This run uses the ASAP7 PDK with modified .lib files. The gates' delay, capacitance and power values were changed, so the results differ from those of the original ASAP7. The other PDK files (.lef, .gds, wire RC) are unchanged.

`src/rtl/fetch_ctrl.sv`:
```
// fetch_ctrl
// Sequences the PC register and the instruction-memory port of the
// single-cycle RV32I core: request at pc_in, wait for the response, hold the
// word for decode, then pulse pc_load with sequential/branch select.
// ECALL/EBREAK retirement and response timeouts stop the controller until arst.
//
// Ports
//   clk, arst                      clock (rising edge), async active-low reset
//   en                             run enable (sampled in IDLE and at HOLD exit)
//   pc_in                          current PC from the PC register
//   imem_req_valid/addr/ready      fetch request channel
//   imem_rsp_valid/data            fetch response (valid only)
//   instr_valid/instr/instr_ready  held instruction to decode
//   branch_taken                   branch resolution, used with instr handshake
//   pc_load, pc_src                PC update strobe, 0 = PC+4, 1 = PC+ImmExt
//   halt, fault                    sticky stop flags
//
// state | meaning
// ------+-------------------------------------------------------
// IDLE  | stopped, waiting for en
// REQ   | request valid at pc_in until the memory accepts it
// WAIT  | request accepted, counting cycles until the response
// HOLD  | instruction held for decode until instr_ready
// HALT  | ECALL/EBREAK retired, stopped until reset
// FAULT | response timeout, stopped until reset
module fetch_ctrl #(
    parameter int TIMEOUT_W   = 8,
    parameter int TIMEOUT_MAX = 255
) (
    input  logic        clk,
    input  logic        arst,
    input  logic        en,
    input  logic [31:0] pc_in,
    output logic        imem_req_valid,
    output logic [31:0] imem_req_addr,
    input  logic        imem_req_ready,
    input  logic        imem_rsp_valid,
    input  logic [31:0] imem_rsp_data,
    output logic        instr_valid,
    output logic [31:0] instr,
    input  logic        instr_ready,
    input  logic        branch_taken,
    output logic        pc_load,
    output logic        pc_src,
    output logic        halt,
    output logic        fault
);

    typedef enum logic [2:0] {
        S_IDLE,
        S_REQ,
        S_WAIT,
        S_HOLD,
        S_HALT,
        S_FAULT
    } state_t;

    // The counter holds the number of WAIT cycles already spent without a
    // response, so the fault fires at the end of WAIT cycle TIMEOUT_MAX.
    localparam logic [TIMEOUT_W-1:0] CNT_LAST = TIMEOUT_W'(TIMEOUT_MAX - 1);

    state_t               state_q, state_d;
    logic [TIMEOUT_W-1:0] cnt_q, cnt_d;
    logic [31:0]          instr_q, instr_d;
    logic                 is_system;

    // ECALL / EBREAK: SYSTEM opcode, funct3 0, rd = rs1 = 0, imm 0 or 1.
    // Bit 20 (imm[0]) is the only don't-care bit.
    assign is_system = ({instr_q[31:21], instr_q[19:0]} == {11'd0, 20'h00073});

    always_ff @(posedge clk or negedge arst) begin
        if (!arst) begin
            state_q <= S_IDLE;
            cnt_q   <= '0;
            instr_q <= '0;
        end else begin
            state_q <= state_d;
            cnt_q   <= cnt_d;
            instr_q <= instr_d;
        end
    end

    always_comb begin
        state_d        = state_q;
        cnt_d          = cnt_q;
        instr_d        = instr_q;
        imem_req_valid = 1'b0;
        imem_req_addr  = '0;
        instr_valid    = 1'b0;
        instr          = '0;
        pc_load        = 1'b0;
        pc_src         = 1'b0;
        halt           = 1'b0;
        fault          = 1'b0;

        case (state_q)
            S_IDLE: begin
                if (en) state_d = S_REQ;
            end
            S_REQ: begin
                // en is not looked at here: a raised request is never withdrawn.
                imem_req_valid = 1'b1;
                imem_req_addr  = pc_in;
                if (imem_req_ready) begin
                    cnt_d   = '0;
                    state_d = S_WAIT;
                end
            end
            S_WAIT: begin
                if (imem_rsp_valid) begin
                    instr_d = imem_rsp_data;
                    state_d = S_HOLD;
                end else if (cnt_q == CNT_LAST) begin
                    state_d = S_FAULT;
                end else begin
                    cnt_d = cnt_q + TIMEOUT_W'(1);
                end
            end
            S_HOLD: begin
                instr_valid = 1'b1;
                instr       = instr_q;
                if (instr_ready) begin
                    if (is_system) begin
                        // PC is left pointing at the system instruction.
                        state_d = S_HALT;
                    end else begin
                        pc_load = 1'b1;
                        pc_src  = branch_taken;
                        state_d = en ? S_REQ : S_IDLE;
                    end
                end
            end
            S_HALT: begin
                halt = 1'b1;
            end
            S_FAULT: begin
                fault = 1'b1;
            end
            default: begin
                state_d = S_IDLE;
            end
        endcase
    end

endmodule

```
`config.mk`:
```
export PLATFORM = asap7
export DESIGN_NAME = fetch_ctrl
export DESIGN_NICKNAME = d
export VERILOG_FILES = /design/src/rtl/fetch_ctrl.sv
export SDC_FILE = /design/constraint.sdc
export NUM_CORES = 1
export LEC_CHECK = 0
export BC_NLDM_LIB_FILES = /design/modified/asap7sc7p5t_AO_RVT_FF_nldm_211120.lib /design/modified/asap7sc7p5t_INVBUF_RVT_FF_nldm_220122.lib /design/modified/asap7sc7p5t_OA_RVT_FF_nldm_211120.lib /design/modified/asap7sc7p5t_SIMPLE_RVT_FF_nldm_211120.lib /design/modified/asap7sc7p5t_SEQ_RVT_FF_nldm_220123.lib
export BUFFER_PORTS_ARGS = -buffer_cell BUFx2_ASAP7_75t_R
export CORE_MARGIN = 1
export CORE_UTILIZATION = 43
export CORNER = BC
export CTS_BUF_LIST = BUFx16f_ASAP7_75t_R
export DETAILED_ROUTE_END_ITERATION = 12
export PLACE_DENSITY = 0.81
export SETUP_SLACK_MARGIN = 5.0
export SLEW_MARGIN = 20
export SYNTH_ARGS = -nofsm -noshare
export SYNTH_HDL_FRONTEND = slang
export SYNTH_SLANG_ARGS = --single-unit
```
`constraint.sdc`:
```
# times in ps, capacitances in fF
create_clock -name clk -period 150 [get_ports clk]
set_input_delay 15 -clock clk [delete_from_list [all_inputs] [get_ports clk]]
set_output_delay 15 -clock clk [all_outputs]
set_load 2 [all_outputs]
```
`asap7_excerpts/config.mk`:
```
# From asap7/config.mk (excerpt)
# A value set with ?= is a default, which the design's own settings replace.
export DONT_USE_CELLS          = *x1p*_ASAP7* *xp*_ASAP7*
export DONT_USE_CELLS          += SDF* ICG*
export IO_PLACER_H             ?= M4
export IO_PLACER_V             ?= M5
export MIN_ROUTING_LAYER       ?= M2
export MIN_CLK_ROUTING_LAYER   ?= M4
export MAX_ROUTING_LAYER       ?= M7
```
`asap7_excerpts/tech.lef`:
```
# From asap7/lef/asap7_tech_1x_201209.lef (excerpt)
LAYER M2
  TYPE ROUTING ;
  DIRECTION HORIZONTAL ;
  WIDTH 0.018 ;
  PITCH 0.045 0.036 ;
END M2
LAYER M3
  TYPE ROUTING ;
  DIRECTION VERTICAL ;
  PITCH 0.036 ;
  WIDTH 0.018 ;
END M3
LAYER M4
  TYPE ROUTING ;
  DIRECTION HORIZONTAL ;
  PITCH 0.048 ;
  WIDTH 0.024 ;
END M4
LAYER M5
  TYPE ROUTING ;
  DIRECTION VERTICAL ;
  PITCH 0.048 ;
  WIDTH 0.024 ;
END M5
LAYER M6
  TYPE ROUTING ;
  DIRECTION HORIZONTAL ;
  PITCH 0.064 ;
  WIDTH 0.032 ;
END M6
LAYER M7
  TYPE ROUTING ;
  DIRECTION VERTICAL ;
  PITCH 0.064 ;
  WIDTH 0.032 ;
  TYPE ROUTING ;
  DIRECTION VERTICAL ;
END M7
# From asap7/lef/asap7sc7p5t_28_R_1x_220121a.lef (excerpt)
SITE asap7sc7p5t
  CLASS CORE ;
  SIZE 0.054 BY 0.270 ;
END asap7sc7p5t
```
`asap7_excerpts/setRC.tcl`:
```
# From asap7/setRC.tcl (excerpt)
# Resistance in kohm and capacitance in fF, per um of wire. Final timing uses extracted values instead.
set_layer_rc -layer M2 -resistance 4.62311E-02 -capacitance 1.84542E-01
set_layer_rc -layer M3 -resistance 3.63251E-02 -capacitance 1.53955E-01
set_layer_rc -layer M4 -resistance 2.03083E-02 -capacitance 1.89434E-01
set_layer_rc -layer M5 -resistance 1.93005E-02 -capacitance 1.71593E-01
set_layer_rc -layer M6 -resistance 1.18619E-02 -capacitance 1.76146E-01
set_layer_rc -layer M7 -resistance 1.25311E-02 -capacitance 1.47030E-01
set_wire_rc -signal -resistance 3.23151E-02 -capacitance 1.73323E-01
set_wire_rc -clock -resistance 5.13971E-02 -capacitance 1.44549E-01
```
`asap7_excerpts/modified/cells.lib`:
```
/* modified .lib: these are not the original PDK's values */
/* An excerpt, not the whole library; the values are the modified ones that the flow read. It holds,
   for a selection of cell families, the type with the most instances after synthesis (run 1). Some
   cells of the worst setup path after layout (run 1) are included. Delay tables are given for some
   arcs of that path, cut to the rows and columns near its slews and loads. Further tables are
   examples, with their first few index points only. Units and nominal conditions, the same in each
   file, are given once. Everything else is left out. */
/* /design/modified/asap7sc7p5t_AO_RVT_FF_nldm_211120.lib (modified) */
library (asap7sc7p5t_AO_RVT_FF_nldm_211120) {
  delay_model : table_lookup;
  capacitive_load_unit (1,ff);
  leakage_power_unit : "1pW";
  time_unit : "1ps";
  voltage_unit : "1V";
  nom_voltage : 0.77;
  lu_table_template (delay_template_7x7_x1) {
    variable_1 : input_net_transition;
    variable_2 : total_output_net_capacitance;
  }
  power_lut_template (power_template_7x7_x1) {
    variable_1 : input_transition_time;
    variable_2 : total_output_net_capacitance;
  }
  cell (AO21x1_ASAP7_75t_R) {
    area : 0.08748;
    leakage_power () {
      value : 107.44;
    }
    pin (Y) {
      direction : output;
      function : "(A1 * A2) + (B)";
      timing () {
        related_pin : "A1";
        timing_sense : positive_unate;
        timing_type : combinational;
        cell_rise (delay_template_7x7_x1) {
          index_1 ("5, 10, 20");
          index_2 ("0.72, 1.44, 2.88");
          values ( \
            "6.64497, 7.87082, 10.0665", \
            "7.11812, 8.34597, 10.5387", \
            "7.9015, 9.15181, 11.3679" \
          );
        }
      }
      internal_power () {
        related_pin : "B";
        when : "(!A1 * !A2)";
        rise_power (power_template_7x7_x1) {
          index_1 ("5, 10");
          index_2 ("0.72, 1.44, 2.88");
          values ( \
            "0.164423, 0.172158, 0.178867", \
            "0.156528, 0.162893, 0.169836" \
          );
        }
      }
    }
    pin (A1) {
      direction : input;
      capacitance : 0.694409;
      rise_capacitance : 0.694409;
      fall_capacitance : 0.684989;
    }
    pin (A2) {
      direction : input;
      capacitance : 0.710274;
      rise_capacitance : 0.710274;
      fall_capacitance : 0.710081;
    }
    pin (B) {
      direction : input;
      capacitance : 0.710599;
      rise_capacitance : 0.702036;
      fall_capacitance : 0.710599;
    }
  }
}
/* /design/modified/asap7sc7p5t_INVBUF_RVT_FF_nldm_220122.lib (modified) */
library (asap7sc7p5t_INVBUF_RVT_FF_nldm_211120) {
  lu_table_template (delay_template_7x7_x1) {
    variable_1 : input_net_transition;
    variable_2 : total_output_net_capacitance;
  }
  cell (BUFx2_ASAP7_75t_R) {
    area : 0.0729;
    leakage_power () {
      value : 133.077;
    }
    pin (Y) {
      direction : output;
      function : "A";
    }
    pin (A) {
      direction : input;
      capacitance : 0.438552;
      rise_capacitance : 0.438552;
      fall_capacitance : 0.438297;
    }
  }
  cell (BUFx3_ASAP7_75t_R) {
    area : 0.08748;
    pin (Y) {
      direction : output;
      function : "A";
      timing () {
        related_pin : "A";
        timing_sense : positive_unate;
        timing_type : combinational;
        cell_fall (delay_template_7x7_x1) {
          index_1 ("5, 10");
          index_2 ("1.44, 2.88");
          values ( \
            "6.93992, 7.85785", \
            "7.85984, 8.77846" \
          );
        }
      }
    }
    pin (A) {
      direction : input;
      capacitance : 0.52707;
      rise_capacitance : 0.526958;
      fall_capacitance : 0.52707;
    }
  }
  cell (INVx1_ASAP7_75t_R) {
    area : 0.04374;
    leakage_power () {
      value : 36.204;
    }
    pin (Y) {
      direction : output;
      function : "!A";
      timing () {
        related_pin : "A";
        timing_sense : negative_unate;
        timing_type : combinational;
        cell_rise (delay_template_7x7_x1) {
          index_1 ("5, 10, 20");
          index_2 ("0.72, 1.44, 2.88");
          values ( \
            "4.73622, 6.5371, 10.0635", \
            "6.08402, 8.07062, 11.5811", \
            "7.99143, 10.6302, 14.7884" \
          );
        }
      }
    }
    pin (A) {
      direction : input;
      capacitance : 0.724739;
      rise_capacitance : 0.724699;
      fall_capacitance : 0.724739;
    }
  }
}
/* /design/modified/asap7sc7p5t_OA_RVT_FF_nldm_211120.lib (modified) */
library (asap7sc7p5t_OA_RVT_FF_nldm_211120) {
  lu_table_template (delay_template_7x7_x1) {
    variable_1 : input_net_transition;
    variable_2 : total_output_net_capacitance;
  }
  cell (OAI21x1_ASAP7_75t_R) {
    area : 0.11664;
    leakage_power () {
      value : 197.801;
    }
    pin (Y) {
      direction : output;
      function : "(!A1 * !A2) + (!B)";
      timing () {
        related_pin : "A1";
        timing_sense : negative_unate;
        timing_type : combinational;
        cell_rise (delay_template_7x7_x1) {
          index_1 ("5, 10");
          index_2 ("0.72, 1.44");
          values ( \
            "6.09928, 7.63203", \
            "7.30362, 8.81232" \
          );
        }
      }
    }
    pin (A1) {
      direction : input;
      capacitance : 1.22682;
      rise_capacitance : 1.22682;
      fall_capacitance : 1.21267;
    }
    pin (A2) {
      direction : input;
      capacitance : 1.06813;
      rise_capacitance : 1.06683;
      fall_capacitance : 1.06813;
    }
    pin (B) {
      direction : input;
      capacitance : 1.3651;
      rise_capacitance : 1.36449;
      fall_capacitance : 1.3651;
    }
  }
}
/* /design/modified/asap7sc7p5t_SIMPLE_RVT_FF_nldm_211120.lib (modified) */
library (asap7sc7p5t_SIMPLE_RVT_FF_nldm_250407) {
  lu_table_template (delay_template_7x7) {
    variable_1 : input_net_transition;
    variable_2 : total_output_net_capacitance;
  }
  power_lut_template (power_template_7x7) {
    variable_1 : input_transition_time;
    variable_2 : total_output_net_capacitance;
  }
  cell (AND2x2_ASAP7_75t_R) {
    area : 0.08748;
    cell_leakage_power : 196.487;
    leakage_power () {
      value : 196.487;
    }
    pin (Y) {
      direction : output;
      function : "(A * B)";
      timing () {
        related_pin : "B";
        timing_sense : positive_unate;
        timing_type : combinational;
        cell_fall (delay_template_7x7) {
          index_1 ("5, 10");
          index_2 ("1.44, 2.88, 5.76");
          values ( \
            "11.1435, 12.9381, 15.9944", \
            "12.4572, 14.2519, 17.311" \
          );
        }
      }
    }
    pin (A) {
      direction : input;
      capacitance : 0.424145;
      rise_capacitance : 0.424145;
      fall_capacitance : 0.415677;
    }
    pin (B) {
      direction : input;
      capacitance : 0.432758;
      rise_capacitance : 0.432104;
      fall_capacitance : 0.432758;
    }
  }
  cell (AND3x1_ASAP7_75t_R) {
    area : 0.08748;
    pin (Y) {
      direction : output;
      function : "(A * B * C)";
      timing () {
        related_pin : "A";
        timing_sense : positive_unate;
        timing_type : combinational;
        cell_fall (delay_template_7x7) {
          index_1 ("5, 10");
          index_2 ("0.72, 1.44");
          values ( \
            "8.21144, 9.7448", \
            "9.49416, 11.027" \
          );
        }
      }
    }
    pin (A) {
      direction : input;
      capacitance : 0.489991;
      rise_capacitance : 0.489316;
      fall_capacitance : 0.489991;
    }
    pin (B) {
      direction : input;
      capacitance : 0.459335;
      rise_capacitance : 0.459335;
      fall_capacitance : 0.450957;
    }
    pin (C) {
      direction : input;
      capacitance : 0.484063;
      rise_capacitance : 0.484063;
      fall_capacitance : 0.475108;
    }
  }
  cell (AND4x1_ASAP7_75t_R) {
    area : 0.10206;
    pin (Y) {
      direction : output;
      function : "(A * B * C * D)";
      timing () {
        related_pin : "D";
        timing_sense : positive_unate;
        timing_type : combinational;
        cell_rise (delay_template_7x7) {
          index_1 ("5, 10, 20");
          index_2 ("0.72, 1.44");
          values ( \
            "17.2326, 19.5422", \
            "17.7101, 20.0176", \
            "18.5422, 20.8494" \
          );
        }
      }
    }
    pin (A) {
      direction : input;
      capacitance : 0.493193;
      rise_capacitance : 0.492291;
      fall_capacitance : 0.493193;
    }
    pin (B) {
      direction : input;
      capacitance : 0.460394;
      rise_capacitance : 0.460394;
      fall_capacitance : 0.452487;
    }
    pin (C) {
      direction : input;
      capacitance : 0.459083;
      rise_capacitance : 0.459083;
      fall_capacitance : 0.450474;
    }
    pin (D) {
      direction : input;
      capacitance : 0.472542;
      rise_capacitance : 0.472542;
      fall_capacitance : 0.463386;
    }
  }
  cell (NAND2x1_ASAP7_75t_R) {
    area : 0.08748;
    cell_leakage_power : 141.664;
    leakage_power () {
      value : 141.664;
    }
    pin (Y) {
      direction : output;
      function : "(!A) + (!B)";
      timing () {
        related_pin : "B";
        timing_sense : negative_unate;
        timing_type : combinational;
        cell_fall (delay_template_7x7) {
          index_1 ("10, 20");
          index_2 ("0.72, 1.44, 2.88");
          values ( \
            "4.78524, 6.19607, 8.52113", \
            "5.79538, 7.66818, 10.6443" \
          );
        }
      }
    }
    pin (A) {
      direction : input;
      capacitance : 0.830815;
      rise_capacitance : 0.830815;
      fall_capacitance : 0.804889;
    }
    pin (B) {
      direction : input;
      capacitance : 0.832023;
      rise_capacitance : 0.830784;
      fall_capacitance : 0.832023;
    }
  }
  cell (NOR2x1_ASAP7_75t_R) {
    area : 0.08748;
    cell_leakage_power : 75.2316;
    leakage_power () {
      value : 75.2316;
    }
    pin (Y) {
      direction : output;
      function : "(!A * !B)";
      timing () {
        related_pin : "A";
        timing_sense : negative_unate;
        timing_type : combinational;
        cell_rise (delay_template_7x7) {
          index_1 ("5, 10, 20");
          index_2 ("0.72, 1.44");
          values ( \
            "4.66781, 5.96741", \
            "5.50625, 6.84733", \
            "6.58643, 8.18536" \
          );
        }
      }
      internal_power () {
        related_pin : "B";
        rise_power (power_template_7x7) {
          index_1 ("5, 10, 20");
          index_2 ("0.72, 1.44");
          values ( \
            "0.996549, 1.01958", \
            "0.970943, 0.990042", \
            "0.966418, 0.976109" \
          );
        }
      }
    }
    pin (A) {
      direction : input;
      capacitance : 1.02407;
      rise_capacitance : 0.989585;
      fall_capacitance : 1.02407;
    }
    pin (B) {
      direction : input;
      capacitance : 1.03794;
      rise_capacitance : 1.03794;
      fall_capacitance : 1.0361;
    }
  }
  cell (OR3x1_ASAP7_75t_R) {
    area : 0.08748;
    pin (Y) {
      direction : output;
      function : "(A) + (B) + (C)";
      timing () {
        related_pin : "C";
        timing_sense : positive_unate;
        timing_type : combinational;
        cell_fall (delay_template_7x7) {
          index_1 ("5, 10");
          index_2 ("0.72, 1.44, 2.88");
          values ( \
            "11.8489, 13.3891, 15.9447", \
            "12.3795, 13.9192, 16.4741" \
          );
        }
      }
    }
    pin (A) {
      direction : input;
      capacitance : 0.712528;
      rise_capacitance : 0.712528;
      fall_capacitance : 0.711189;
    }
    pin (B) {
      direction : input;
      capacitance : 0.668374;
      rise_capacitance : 0.655591;
      fall_capacitance : 0.668374;
    }
    pin (C) {
      direction : input;
      capacitance : 0.704432;
      rise_capacitance : 0.690148;
      fall_capacitance : 0.704432;
    }
  }
  cell (OR4x1_ASAP7_75t_R) {
    area : 0.10206;
    cell_leakage_power : 152.97;
    leakage_power () {
      value : 152.97;
    }
    pin (Y) {
      direction : output;
      function : "(A) + (B) + (C) + (D)";
    }
    pin (A) {
      direction : input;
      capacitance : 0.716054;
      rise_capacitance : 0.716054;
      fall_capacitance : 0.714364;
    }
    pin (B) {
      direction : input;
      capacitance : 0.668873;
      rise_capacitance : 0.656337;
      fall_capacitance : 0.668873;
    }
    pin (C) {
      direction : input;
      capacitance : 0.667444;
      rise_capacitance : 0.653636;
      fall_capacitance : 0.667444;
    }
    pin (D) {
      direction : input;
      capacitance : 0.687183;
      rise_capacitance : 0.67217;
      fall_capacitance : 0.687183;
    }
  }
  cell (TIEHIx1_ASAP7_75t_R) {
    area : 0.04374;
    cell_leakage_power : 0.994573;
    leakage_power () {
      value : 0.994573;
    }
    pin (H) {
      direction : output;
      function : "1";
    }
  }
}
/* /design/modified/asap7sc7p5t_SEQ_RVT_FF_nldm_220123.lib (modified) */
library (asap7sc7p5t_SEQ_RVT_FF_nldm_220123) {
  lu_table_template (delay_template_7x7) {
    variable_1 : input_net_transition;
    variable_2 : total_output_net_capacitance;
  }
  power_lut_template (passive_power_template_7x1) {
    variable_1 : input_transition_time;
  }
  cell (DFFASRHQNx1_ASAP7_75t_R) {
    area : 0.37908;
    leakage_power () {
      value : 377.529;
    }
    pin (QN) {
      direction : output;
      function : "IQN";
      timing () {
        related_pin : "CLK";
        timing_sense : non_unate;
        timing_type : rising_edge;
        cell_rise (delay_template_7x7) {
          index_1 ("5, 10");
          index_2 ("1.44, 2.88");
          values ( \
            "33.1902, 37.9704", \
            "34.4408, 39.2234" \
          );
        }
      }
    }
    pin (CLK) {
      direction : input;
      capacitance : 0.49812;
      rise_capacitance : 0.49812;
      fall_capacitance : 0.497928;
      internal_power () {
        when : "(!D * !RESETN * !SETN * !QN)";
        rise_power (passive_power_template_7x1) {
          index_1 ("5, 10, 20");
          values ( \
            "0.498405, 0.491193, 0.484208" \
          );
        }
      }
    }
    pin (D) {
      direction : input;
      capacitance : 0.617195;
      rise_capacitance : 0.617195;
      fall_capacitance : 0.614306;
    }
    pin (RESETN) {
      direction : input;
      capacitance : 0.79488;
      rise_capacitance : 0.79488;
      fall_capacitance : 0.7923;
    }
    pin (SETN) {
      direction : input;
      capacitance : 1.15282;
      rise_capacitance : 1.15049;
      fall_capacitance : 1.15282;
    }
    ff (IQN,IQNN) {
      clear : "!SETN";
      clocked_on : "CLK";
      next_state : "!D";
      preset : "!RESETN";
    }
  }
}
```
# results with the modified .lib
; ---- The excerpt's cells in the synthesized netlist (run 1)
[synth_cell_usage]
columns = cell, n, area_um2
row1 = NOR2x1, 71, 6.211
row2 = DFFASRHQNx1, 43, 16.300
row3 = AO21x1, 40, 3.499
row4 = AND2x2, 36, 3.149
row5 = BUFx2, 19, 1.385
row6 = INVx1, 15, 0.656
row7 = AND3x1, 8, 0.700
row8 = OR4x1, 7, 0.714
row9 = AND4x1, 6, 0.612
row10 = OAI21x1, 4, 0.467
row11 = NAND2x1, 4, 0.350
row12 = OR3x1, 3, 0.262
row13 = TIEHIx1, 1, 0.044
row14 = other types (14), 21, 2.464
row15 = all cells, 278, 36.814

; ---- Slew, load and delay along the final worst setup path (run 1)
; Extracted parasitics: loads include the wires, and delays are computed at the effective capacitance, not at the whole load.
[layout_launch]
path_kind = reg-to-output
launch_clk_at_ps = 17.7
[layout_arcs]
columns = cell, arc, edge_in_out, input_wire_delay_ps, input_transition_ps, fanout, output_load_fF, cell_delay_ps, t_out_ps
row1 = DFFASRHQNx1, CLK->QN, rise->rise, 0.0, 5.7, 2, 1.48, 33.4, 51.2
row2 = AND4x1, D->Y, rise->rise, 0.2, 15.3, 1, 0.78, 18.3, 69.7
row3 = AND4x1, D->Y, rise->rise, 0.1, 8.5, 1, 1.22, 19.1, 88.8
row4 = NAND2x1, B->Y, rise->fall, 0.2, 10.9, 1, 0.75, 4.9, 94.0
row5 = OR3x1, C->Y, fall->fall, 0.1, 5.8, 2, 1.81, 14.0, 108.0
row6 = AND3x1, A->Y, fall->fall, 0.3, 8.7, 2, 1.04, 9.8, 118.1
row7 = AND2x2, B->Y, fall->fall, 0.1, 6.1, 1, 0.56, 10.3, 128.6
row8 = BUFx3, A->Y, fall->fall, 0.0, 4.1, 1, 2.20, 7.2, 135.8
[layout_path_end]
t_arrival_ps = 135.9
required_ps = 135.0
path_slack_ps = -0.9

# results with the modified .lib
==> results.toml, run 1 <==
[finish]
drive_gt1_frac = 0.477
final_cell_mix = "BUFx2 (140), NOR2x1 (71), DFFASRHQNx1 (43), TIEHIx1 (43), AO21x1 (40)"
fin_cells = 546
utilization = 0.666
layout.nets = 550
final_common_cell = "BUFx2"
antenna_cells = 0
areaGrowthSynthToFinish_pct = 47.9

[timing]
fin_ws_ps = -0.934
timing.fmax_mhz = 6630
worst-slew-pin-transition_ps = 79.9
hold_ws_ps = 0.696
finalClockSkew_ps = 1.83
max-slew-margin-rel = 0.750
maxSlewViolCount = 0
hold_viol = 0
fin_crit_ps = 151
rsz0062_at_grt = "yes"
setup_tns_ps = -0.934
fin_crit_sh = 1.01
setup_violations = 1

[floorplan]
chipWidth_um = 11.3
die_area_um2 = 127
die_y_um = 11.3
coreArea_um2 = 81.8
io_pins = 141
rows = 33
start_util = 0.450

[worst_setup_path]
crit_fanout = 2
critPathMostFrequentCell = "AND4x1"
cp.arrival_ps = 136
critPathRequiredTime_ps = 135
cpMaxStageDelayCell = "DFFASRHQNx1"
worst-path-buf-inv = 1
critPathLaunchType = "register"
path_delay_family = "simple AND/OR/NAND/NOR gates"
end_kind = "primary output"
path_class = "register to primary output"
critPathMaxStageDelay_ps = 33
path_cells = "AND4x1 -> AND4x1 -> NAND2x1 -> OR3x1 -> AND3x1 -> AND2x2 -> BUFx3"

[global_routing]
track_usage = 0.0883
grt_pass1_wl_mm = 1.46
grt_pass1_vias = 3244
grt_max_degree = 44
grt_overflow = 0

[clocking]
cts.reportedPaths.clkPinSlew_ps = 8
cts_tree = "built"
root_buffer = "BUFx16f"
clkSinkCount = 43
insertion_delay_ps = 18
cts_buffers = 5
htreeDepth = 2
clock_path_buffers = 2

[place]
pre_cts_slack_ps = 10.8
dp.final_hpwl_um = 736
routabilityCongestion = 0.576
dpl.cell_count = 533
io_buffers = 140

[drt]
m2_length_um = 304
avgRoutedWirePerCell_um = 1.66
drc = 0
drt_pass1_iterations = 3
wl_m4_um = 149
vias = 3248
drtIter0Drc = 42
wl_m3_um = 403
via_per_inst = 5.95
finalWirelength_um = 907
antenna_left = 0

[outcome]
violations = "setup timing"
status = "finished with violations"

[yosys]
synthTopCellsByArea = "DFFASRHQNx1 (44%), NOR2x1 (17%), AO21x1 (9.5%)"
synth.avg_cell_area_um2 = 0.132
syn_inst = 278
synth_area_leader_cell = "DFFASRHQNx1"
yosys.cell_types.count = 27
synthArstFlopShare = 1.00
syn_area_um2 = 36.8
synth-seq-area-share = 0.443
ys_ff_latch = 43
yosys_warnings = 1
yosysTopAreaCellShare = 0.443
synthFlopType = "DFFASRHQNx1"

[flow_run]
cap_violations = 0

[power_and_ir_drop]
p_leak_nw = 51.6
clockPowerShare = 0.182
p_comb_frac = 0.468
ir_worst_vdd_mv = 22.4
swShare = 0.283
pwr_density_cell_nw_per_um2 = 63900
pwr-share-seq = 0.350
power.switching_uw = 983
p_int_mw = 2.50

[worst_hold_path]
hp-class = "input pin to register"
## metrics by stage
stage / power [mW] / cell area (µm²)
final: 3.48 / 54.5
after global routing: 3.57 / 54.5
after CTS: 3.48 / 54.3
after detailed placement: 2.82 / 51.7
after global placement: 2.81 / 51.7
after floorplan: 2.41 / 38.7
## timing repair
item | CTS | global route
endpoints found under the hold margin | 0 | 1
endpoints found under the setup margin | 34 | 24
hold buffers | 0 | 1
pin swaps | 6 | 0
resized for setup | 3 | 1
setup buffers | 3 | 1
## worst reg2reg max path, stage delays in order (launching register included)
cell and delay (ps):
DFFASRHQNx1 33, OR4x1 17, OR5x1 25, NAND2x2 10
AND4x2 22, BUFx3 9, NOR2x1 6, AOI21x1 5
## final timing paths
kind	from	endpoint	slack, ps	cells past startpoint
worst max register to register	cnt_q[6]	state_q[2]	11	7
min in group asynchronous	arst	instr_q[10]	8	1
worst min register to register	cnt_q[7]	cnt_q[7]	38	2
worst min-delay path	imem_rsp_data[4]	instr_q[4]	0.7	2
worst max-delay path	instr_q[22]	pc_src	-0.9	7
max in group asynchronous	arst	instr_q[23]	126	1
## area by class of cell
| class | count | area, µm² |
|---|---|---|
| repair buffers | 172 | 13.1 |
| clock buffers | 7 | 2.25 |
| fillers | 429 | 27.3 |
| multi-input cells | 199 | 18.3 |
| well taps | 66 | 1.92 |
| flip-flops and latches | 43 | 16.3 |
| clock inverters | 1 | 0.0437 |
| tie cells | 43 | 1.88 |
| inverters | 15 | 0.671 |
## cells by family (layout without fill, tap and decap cells)
family / count (synthesis) / in the layout / share of synthesized area
AND/OR/NAND/NOR: 143 / 143 / 0.351
buffers and inverters: 35 / 195 / 0.0594
flip-flops: 43 / 43 / 0.443
AO/OA/AOI/OAI: 56 / 56 / 0.145
other: 1 / 43 / 0.00119
## power by group through the flow
stage | Combinational (mW) | Clock (mW) | Sequential [mW]
final | 1.63 | 0.632 | 1.22
after global routing | 1.69 | 0.649 | 1.23
after CTS | 1.62 | 0.636 | 1.22
after detailed placement | 1.59 | 0 | 1.23
after global placement | 1.58 | 0 | 1.22
after floorplan | 1.17 | 0 | 1.24
## Yosys cell counts (2+ instances only)
| cell type | n |
|---|---|
| INVx1 | 15 |
| AO21x1 | 40 |
| AND4x1 | 6 |
| AND2x2 | 36 |
| OA21x2 | 4 |
| AND5x1 | 2 |
| AOI21x1 | 3 |
| OR2x2 | 2 |
| OR4x1 | 7 |
| NOR2x1 | 71 |
| OAI21x1 | 4 |
| OR3x1 | 3 |
| AND3x1 | 8 |
| NAND2x1 | 4 |
| DFFASRHQNx1 | 43 |
| BUFx2 | 19 |
## metal layers
layer	global-route usage	vias up	part of all wire
M7	0	-	0
M2	0.188	1656	0.34
M1	-	1265	-
M5	0.0308	0	0.055
M3	0.169	269	0.44
M4	0.0474	58	0.16
M6	0	0	0
## registers in the layout, indices dropped and copies added (netlist names)
register,flops
state_q,3
instr_q,32
cnt_q,8
(Power assumes the default switching activity.)
==> run 2: changes to the inputs <==
--- a/config.mk
+++ b/config.mk
@@ -7,12 +7,15 @@
 export LEC_CHECK = 0
 export BC_NLDM_LIB_FILES = /design/modified/asap7sc7p5t_AO_RVT_FF_nldm_211120.lib /design/modified/asap7sc7p5t_INVBUF_RVT_FF_nldm_220122.lib /design/modified/asap7sc7p5t_OA_RVT_FF_nldm_211120.lib /design/modified/asap7sc7p5t_SIMPLE_RVT_FF_nldm_211120.lib /design/modified/asap7sc7p5t_SEQ_RVT_FF_nldm_220123.lib
 export BUFFER_PORTS_ARGS = -buffer_cell BUFx2_ASAP7_75t_R
+export CELL_PAD_IN_SITES_DETAIL_PLACEMENT = 1
+export CELL_PAD_IN_SITES_GLOBAL_PLACEMENT = 1
 export CORE_MARGIN = 1
-export CORE_UTILIZATION = 43
+export CORE_UTILIZATION = 32
 export CORNER = BC
 export CTS_BUF_LIST = BUFx16f_ASAP7_75t_R
 export DETAILED_ROUTE_END_ITERATION = 12
-export PLACE_DENSITY = 0.81
+export HOLD_SLACK_MARGIN = 8.0
+export PLACE_DENSITY = 0.84
 export SETUP_SLACK_MARGIN = 5.0
 export SLEW_MARGIN = 20
 export SYNTH_ARGS = -nofsm -noshare
# results with the modified .lib
==> run 2 against run 1 <==
Compared with the run above:
- the flow still finishes with violations (setup timing)
- register-to-register slack is essentially flat
- global-route usage decreased by 0.27 points
- clock power fell by 7.1%
- worst setup slack lost 0.87 ps
- clock skew down 0.45 ps
- flip-flop and latch count stayed put
- fmax decreased by 0.58%
==> results.toml, run 2 (synthesis gave the netlist of run 1 again) <==
[worst_setup_path]
end_kind = "primary output"
ff2ff_path_depth = 7
crit_fanout = 2
timing.rr.start = "cnt_q[6]"
cp.arrival_ps = 137
cpMaxStageDelayCell = "DFFASRHQNx1"
path_cells = "AND4x1 -> AND5x1 -> INVx1 -> OR3x1 -> AND3x1 -> AND2x2 -> BUFx3"
critPathMaxStageDelay_ps = 33
path_class = "register to primary output"
r2r_slack_ps = 11
crit_path_end = "pc_src"
r2r-end = "state_q[2]"
critPathLaunchType = "register"
crit_start = "instr_q[11]"
critPathRequiredTime_ps = 135

[clocking]
htreeDepth = 2
insertion_delay_ps = 18
cts_tree = "built"
cts.reportedPaths.clkPinSlew_ps = 7
cts_buffers = 5
clock_path_buffers = 2
root_buffer = "BUFx16f"
clkSinkCount = 43

[finish]
fillers = 857
largest_register_ffs = 32
final_cell_mix = "BUFx2 (195), NOR2x1 (71), DFFASRHQNx1 (43), TIEHIx1 (43), AO21x1 (40)"
antenna_cells = 0
areaGrowthSynthToFinish_pct = 60.2
final_common_cell = "BUFx2"
largest_register = "instr_q"
utilization = 0.524
drive_gt1_frac = 0.537
regArea_um2 = 16.3
multi_input_area_um2 = 18.3
layout.nets = 610
largest_registers = "instr_q: 32 flops, cnt_q: 8 flops, state_q: 3 flops"

[drt]
via_per_inst = 5.69
m2_length_um = 426
drt_pass1_iterations = 4
antenna_left = 0
finalWirelength_mm = 1.18
drtIter0Drc = 50
avgRoutedWirePerCell_um = 1.90
wl_m3_um = 570
drc = 0
wl_m4_um = 148
top_layer = "M5"
vias = 3519

[timing]
worst-slew-pin-transition_ps = 94.4
fin_crit_sh = 1.01
hold_viol = 0
setup_tns_ps = -1.81
fin_ws_ps = -1.81
maxSlewViolCount = 0
finalClockSkew_ps = 1.38
fin_crit_ps = 152
max-slew-margin-rel = 0.705
timing.fmax_mhz = 6590
rsz0062_at_grt = "yes"
setup_violations = 1

[floorplan]
die_area_um2 = 162
coreArea_um2 = 113
start_util = 0.327
io_pins = 141
rows = 39
chipWidth_um = 12.7
die_y_um = 12.7

[power_and_ir_drop]
p_comb_frac = 0.486
p_int_mw = 2.49
ir_worst_vdd_mv = 17.1
pwr_density_cell_nw_per_um2 = 59700
pwr-share-seq = 0.348
p_leak_nw = 55.6
clockPowerShare = 0.167
power.switching_mw = 1.03
swShare = 0.293

[outcome]
violations = "setup timing"
status = "finished with violations"

[place]
io_buffers = 140
dp.final_hpwl_um = 845
routabilityCongestion = 0.557

[global_routing]
grt_max_degree = 44
grt_overflow = 0
track_usage = 0.0857
grt_pass1_wl_mm = 1.79
grt_pass1_vias = 3400

[flow_run]
cap_violations = 0

[worst_hold_path]
hp-class = "input pin to register"
-- run 2: area by class of cell --
| type | count | area share |
|---|---|---|
| clock buffer | 6 | 0.0326 |
| clock inverter | 2 | 0.00247 |
| inverter | 15 | 0.0114 |
| multi-input combinational | 199 | 0.310 |
| sequential | 43 | 0.276 |
| tap | 78 | 0.0386 |
| tie | 43 | 0.0319 |
| timing repair buffer | 232 | 0.297 |
-- run 2: worst min path at each step --
stage | end | slack [ps] | depth (start not counted) | start
2_1_floorplan | cnt_q[0] | 1 | 0 | arst
3_3_place_gp | instr_q[17] | 20 | 2 | imem_rsp_data[17]
3_5_place_dp | instr_q[21] | 20 | 2 | imem_rsp_data[21]
4_1_cts | instr_q[18] | 8 | 3 | imem_rsp_data[18]
5_1_grt | instr_q[28] | 8 | 3 | imem_rsp_data[28]
6_report | instr_q[28] | 9 | 3 | imem_rsp_data[28]
-- run 2: worst max-delay path: cells and delay by family, from the launching register on --
family | cells | cell delay, ps
buffers and inverters | 2 | 14
DFF | 1 | 33
and+or+nand+nor | 5 | 71
-- run 2: metrics by stage --
step / setup WS (ps) / instance area (µm²) / hold slack, ps / cells / total power [mW]
detailed placement: 10.1 / 52.4 / 20.2 / 549 / 2.87
CTS: -1.65 / 57.6 / 8.01 / 599 / 3.50
finish: -1.81 / 59.0 / 8.68 / 618 / 3.52
global route: -6.96 / 59.0 / 7.62 / 618 / 3.61
floorplan: 3.94 / 38.7 / 1.14 / 320 / 2.41
global placement: 11.6 / 52.4 / 20.2 / 549 / 2.84
-- run 2: metal layers --
metal  global-route usage  vias to the layer above
M7                      0                        -
M5                 0.0174                        0
M6                      0                        0
M3                  0.176                      250
M1                      -                     1385
M4                 0.0466                       44
M2                  0.178                     1840
-- run 2: repair_timing --
action / in CTS / in global routing
pin swaps: 6 / 0
setup endpoints to repair: 2 / 15
setup buffers: 3 / 2
hold endpoints to repair: 32 / 19
hold buffers: 39 / 17
resized for setup: 1 / 1
-- run 2: power by group through the flow --
stage | Clock (mW) | Combinational, mW | Sequential [mW]
finish | 0.587 | 1.71 | 1.22
global route | 0.601 | 1.78 | 1.24
CTS | 0.588 | 1.69 | 1.22
detailed placement | 0 | 1.64 | 1.23
global placement | 0 | 1.62 | 1.22
floorplan | 0 | 1.17 | 1.24
==> run 3: changes to the inputs <==
--- a/config.mk
+++ b/config.mk
@@ -7,15 +7,13 @@
 export LEC_CHECK = 0
 export BC_NLDM_LIB_FILES = /design/modified/asap7sc7p5t_AO_RVT_FF_nldm_211120.lib /design/modified/asap7sc7p5t_INVBUF_RVT_FF_nldm_220122.lib /design/modified/asap7sc7p5t_OA_RVT_FF_nldm_211120.lib /design/modified/asap7sc7p5t_SIMPLE_RVT_FF_nldm_211120.lib /design/modified/asap7sc7p5t_SEQ_RVT_FF_nldm_220123.lib
 export BUFFER_PORTS_ARGS = -buffer_cell BUFx2_ASAP7_75t_R
-export CELL_PAD_IN_SITES_DETAIL_PLACEMENT = 1
-export CELL_PAD_IN_SITES_GLOBAL_PLACEMENT = 1
 export CORE_MARGIN = 1
-export CORE_UTILIZATION = 32
+export CORE_UTILIZATION = 43
 export CORNER = BC
 export CTS_BUF_LIST = BUFx16f_ASAP7_75t_R
 export DETAILED_ROUTE_END_ITERATION = 12
 export HOLD_SLACK_MARGIN = 8.0
-export PLACE_DENSITY = 0.84
+export PLACE_DENSITY = 0.78
 export SETUP_SLACK_MARGIN = 5.0
 export SLEW_MARGIN = 20
 export SYNTH_ARGS = -nofsm -noshare
==> constraint.sdc (replaced) <==
# times in ps, capacitances in fF
create_clock -name clk -period 150 [get_ports clk]
set_input_delay 7.5 -clock clk [delete_from_list [all_inputs] [get_ports clk]]
set_output_delay 7.5 -clock clk [all_outputs]
set_load 2 [all_outputs]
# results with the modified .lib
==> run 3 against run 2 <==
Compared with the run above:
- the run now ends clean
- final area increased by 4.7%
- clock skew rose by 0.43 ps
- flip-flop and latch count unchanged
- wire length shrank 7.7%
- worst hold slack better by 1.1 ps
- via count up 6.8%
- combinational power is 12% higher
- die area down 22%
- register-to-register slack got worse by 4 ps
- final cell count rose by 5.2%
- global-route usage up 1.8 points
- clock power is 3% lower
==> results.toml, run 3 (synthesis gave the netlist of run 1 again) <==
[drt]
wl_m3_um = 543
m2_length_um = 352
drc = 0
vias = 3758
drt_pass1_iterations = 4
antenna_left = 0
finalWirelength_mm = 1.09
avgRoutedWirePerCell_um = 1.67
via_per_inst = 5.78
wl_m4_um = 145
top_layer = "M5"
drtIter0Drc = 59

[clocking]
cts_buffers = 5
clkSinkCount = 43
root_buffer = "BUFx16f"
cts_tree = "built"
clock_path_buffers = 2
htreeDepth = 2
cts.reportedPaths.clkPinSlew_ps = 5
insertion_delay_ps = 18

[timing]
setup_tns_ps = 0
rsz0062_at_grt = "yes"
setup_violations = 0
fin_ws_ps = 4.83
finalClockSkew_ps = 1.81
max-slew-margin-rel = 0.677
hold_ws_ps = 9.78
timing.fmax_mhz = 6890
hold_viol = 0
fin_crit_sh = 0.968
worst-slew-pin-transition_ps = 104
maxSlewViolCount = 0
fin_crit_ps = 145

[place]
dpl.cell_count = 528
pre_cts_slack_ps = 11.1
io_buffers = 140
routabilityCongestion = 0.583
dpl_cell_area_um2 = 51.2
dp.final_hpwl_um = 731

[worst_setup_path]
critPathMaxStageDelay_ps = 33
crit_start = "instr_q[13]"
path_class = "register to primary output"
ff2ff_path_depth = 7
path_cells = "AND4x1 -> AND5x1 -> INVx1 -> OR3x1 -> AND3x1 -> AND2x2 -> BUFx3"
crit_fanout = 2
cp.arrival_ps = 138
end_kind = "primary output"
timing.rr.start = "state_q[0]"
crit_path_end = "pc_src"
cpMaxStageDelayCell = "DFFASRHQNx1"
r2r_slack_ps = 7
critPathRequiredTime_ps = 143
r2r-end = "instr_q[29]"
critPathLaunchType = "register"

[floorplan]
die_area_um2 = 127
chipWidth_um = 11.3
start_util = 0.450
io_pins = 141
rows = 33
coreArea_um2 = 81.8
die_y_um = 11.3

[power_and_ir_drop]
power_mw = 3.71
pwr-share-seq = 0.329
clockPowerShare = 0.154
power.switching_mw = 1.06
p_comb_frac = 0.517
p_int_mw = 2.65
swShare = 0.285
ir_worst_vdd_mv = 17.6
p_leak_nw = 58.2
pwr_density_cell_nw_per_um2 = 60100

[finish]
largest_register = "instr_q"
fin_cells = 650
layout.nets = 654
antenna_cells = 0
final_cell_mix = "BUFx2 (241), NOR2x1 (71), DFFASRHQNx1 (43), TIEHIx1 (43), AO21x1 (40)"
largest_registers = "instr_q: 32 flops, cnt_q: 8 flops, state_q: 3 flops"
drive_gt1_frac = 0.570
final_common_cell = "BUFx2"
largest_register_ffs = 32
fillers = 406
utilization = 0.755
fin_area_um2 = 61.8
areaGrowthSynthToFinish_pct = 67.8

[global_routing]
track_usage = 0.104
grt_max_degree = 51
grt_overflow = 0
grt_pass1_vias = 3736
grt_pass1_wl_mm = 1.70

[worst_hold_path]
hold_start = "imem_rsp_valid"
hp-class = "input pin to register"

[flow_run]
cap_violations = 0

[outcome]
status = "complete, no violations"
[run 3: what timing repair did]
action	4_1_cts	5_1_grt
pin swaps	5	2
setup endpoints to repair	11	19
resized for setup	2	1
hold endpoints to repair	77	9
setup buffers	6	6
hold buffers	98	4
[run 3: power by group through the flow]
stage	combinational (mW)	clock (mW)	sequential, mW
2_1_floorplan	1.17	0	1.24
3_3_place_gp	1.53	0	1.24
3_5_place_dp	1.55	0	1.24
4_1_cts	1.85	0.572	1.23
5_1_grt	1.99	0.585	1.23
6_report	1.92	0.572	1.22
[run 3: per-layer routing]
layer | GRT usage | up-vias
M5 | 0.0258 | 0
M1 | - | 1473
M7 | 0 | -
M4 | 0.0429 | 60
M3 | 0.223 | 290
M6 | 0 | 0
M2 | 0.215 | 1935
[run 3: how the worst min path moves through the flow]
stage / to / slack, ps / cells past startpoint
after CTS: cnt_q[3] / 8 / 4
after global placement: instr_q[31] / 13 / 2
final: state_q[2] / 10 / 4
after floorplan: cnt_q[0] / -6 / 0
after detailed placement: instr_q[11] / 13 / 2
after global routing: state_q[2] / 10 / 4
[run 3: final cells by class]
cell class / instances / area [µm²] / area share
Clock buffer: 6 / 1.92 / 0.0311
Clock inverter: 2 / 0.102 / 0.00165
Inverter: 15 / 0.671 / 0.0109
Multi-Input combinational cell: 199 / 18.3 / 0.296
Sequential cell: 43 / 16.3 / 0.264
Tap cell: 66 / 1.92 / 0.0311
Tie cell: 43 / 1.88 / 0.0304
Timing Repair Buffer: 276 / 20.7 / 0.335
[run 3: critical path, delay by kind of cell (launching register included)]
kind	cells	cell delay [ps]
DFF	1	33
buffers and inverters	2	13
and+or+nand+nor	5	72
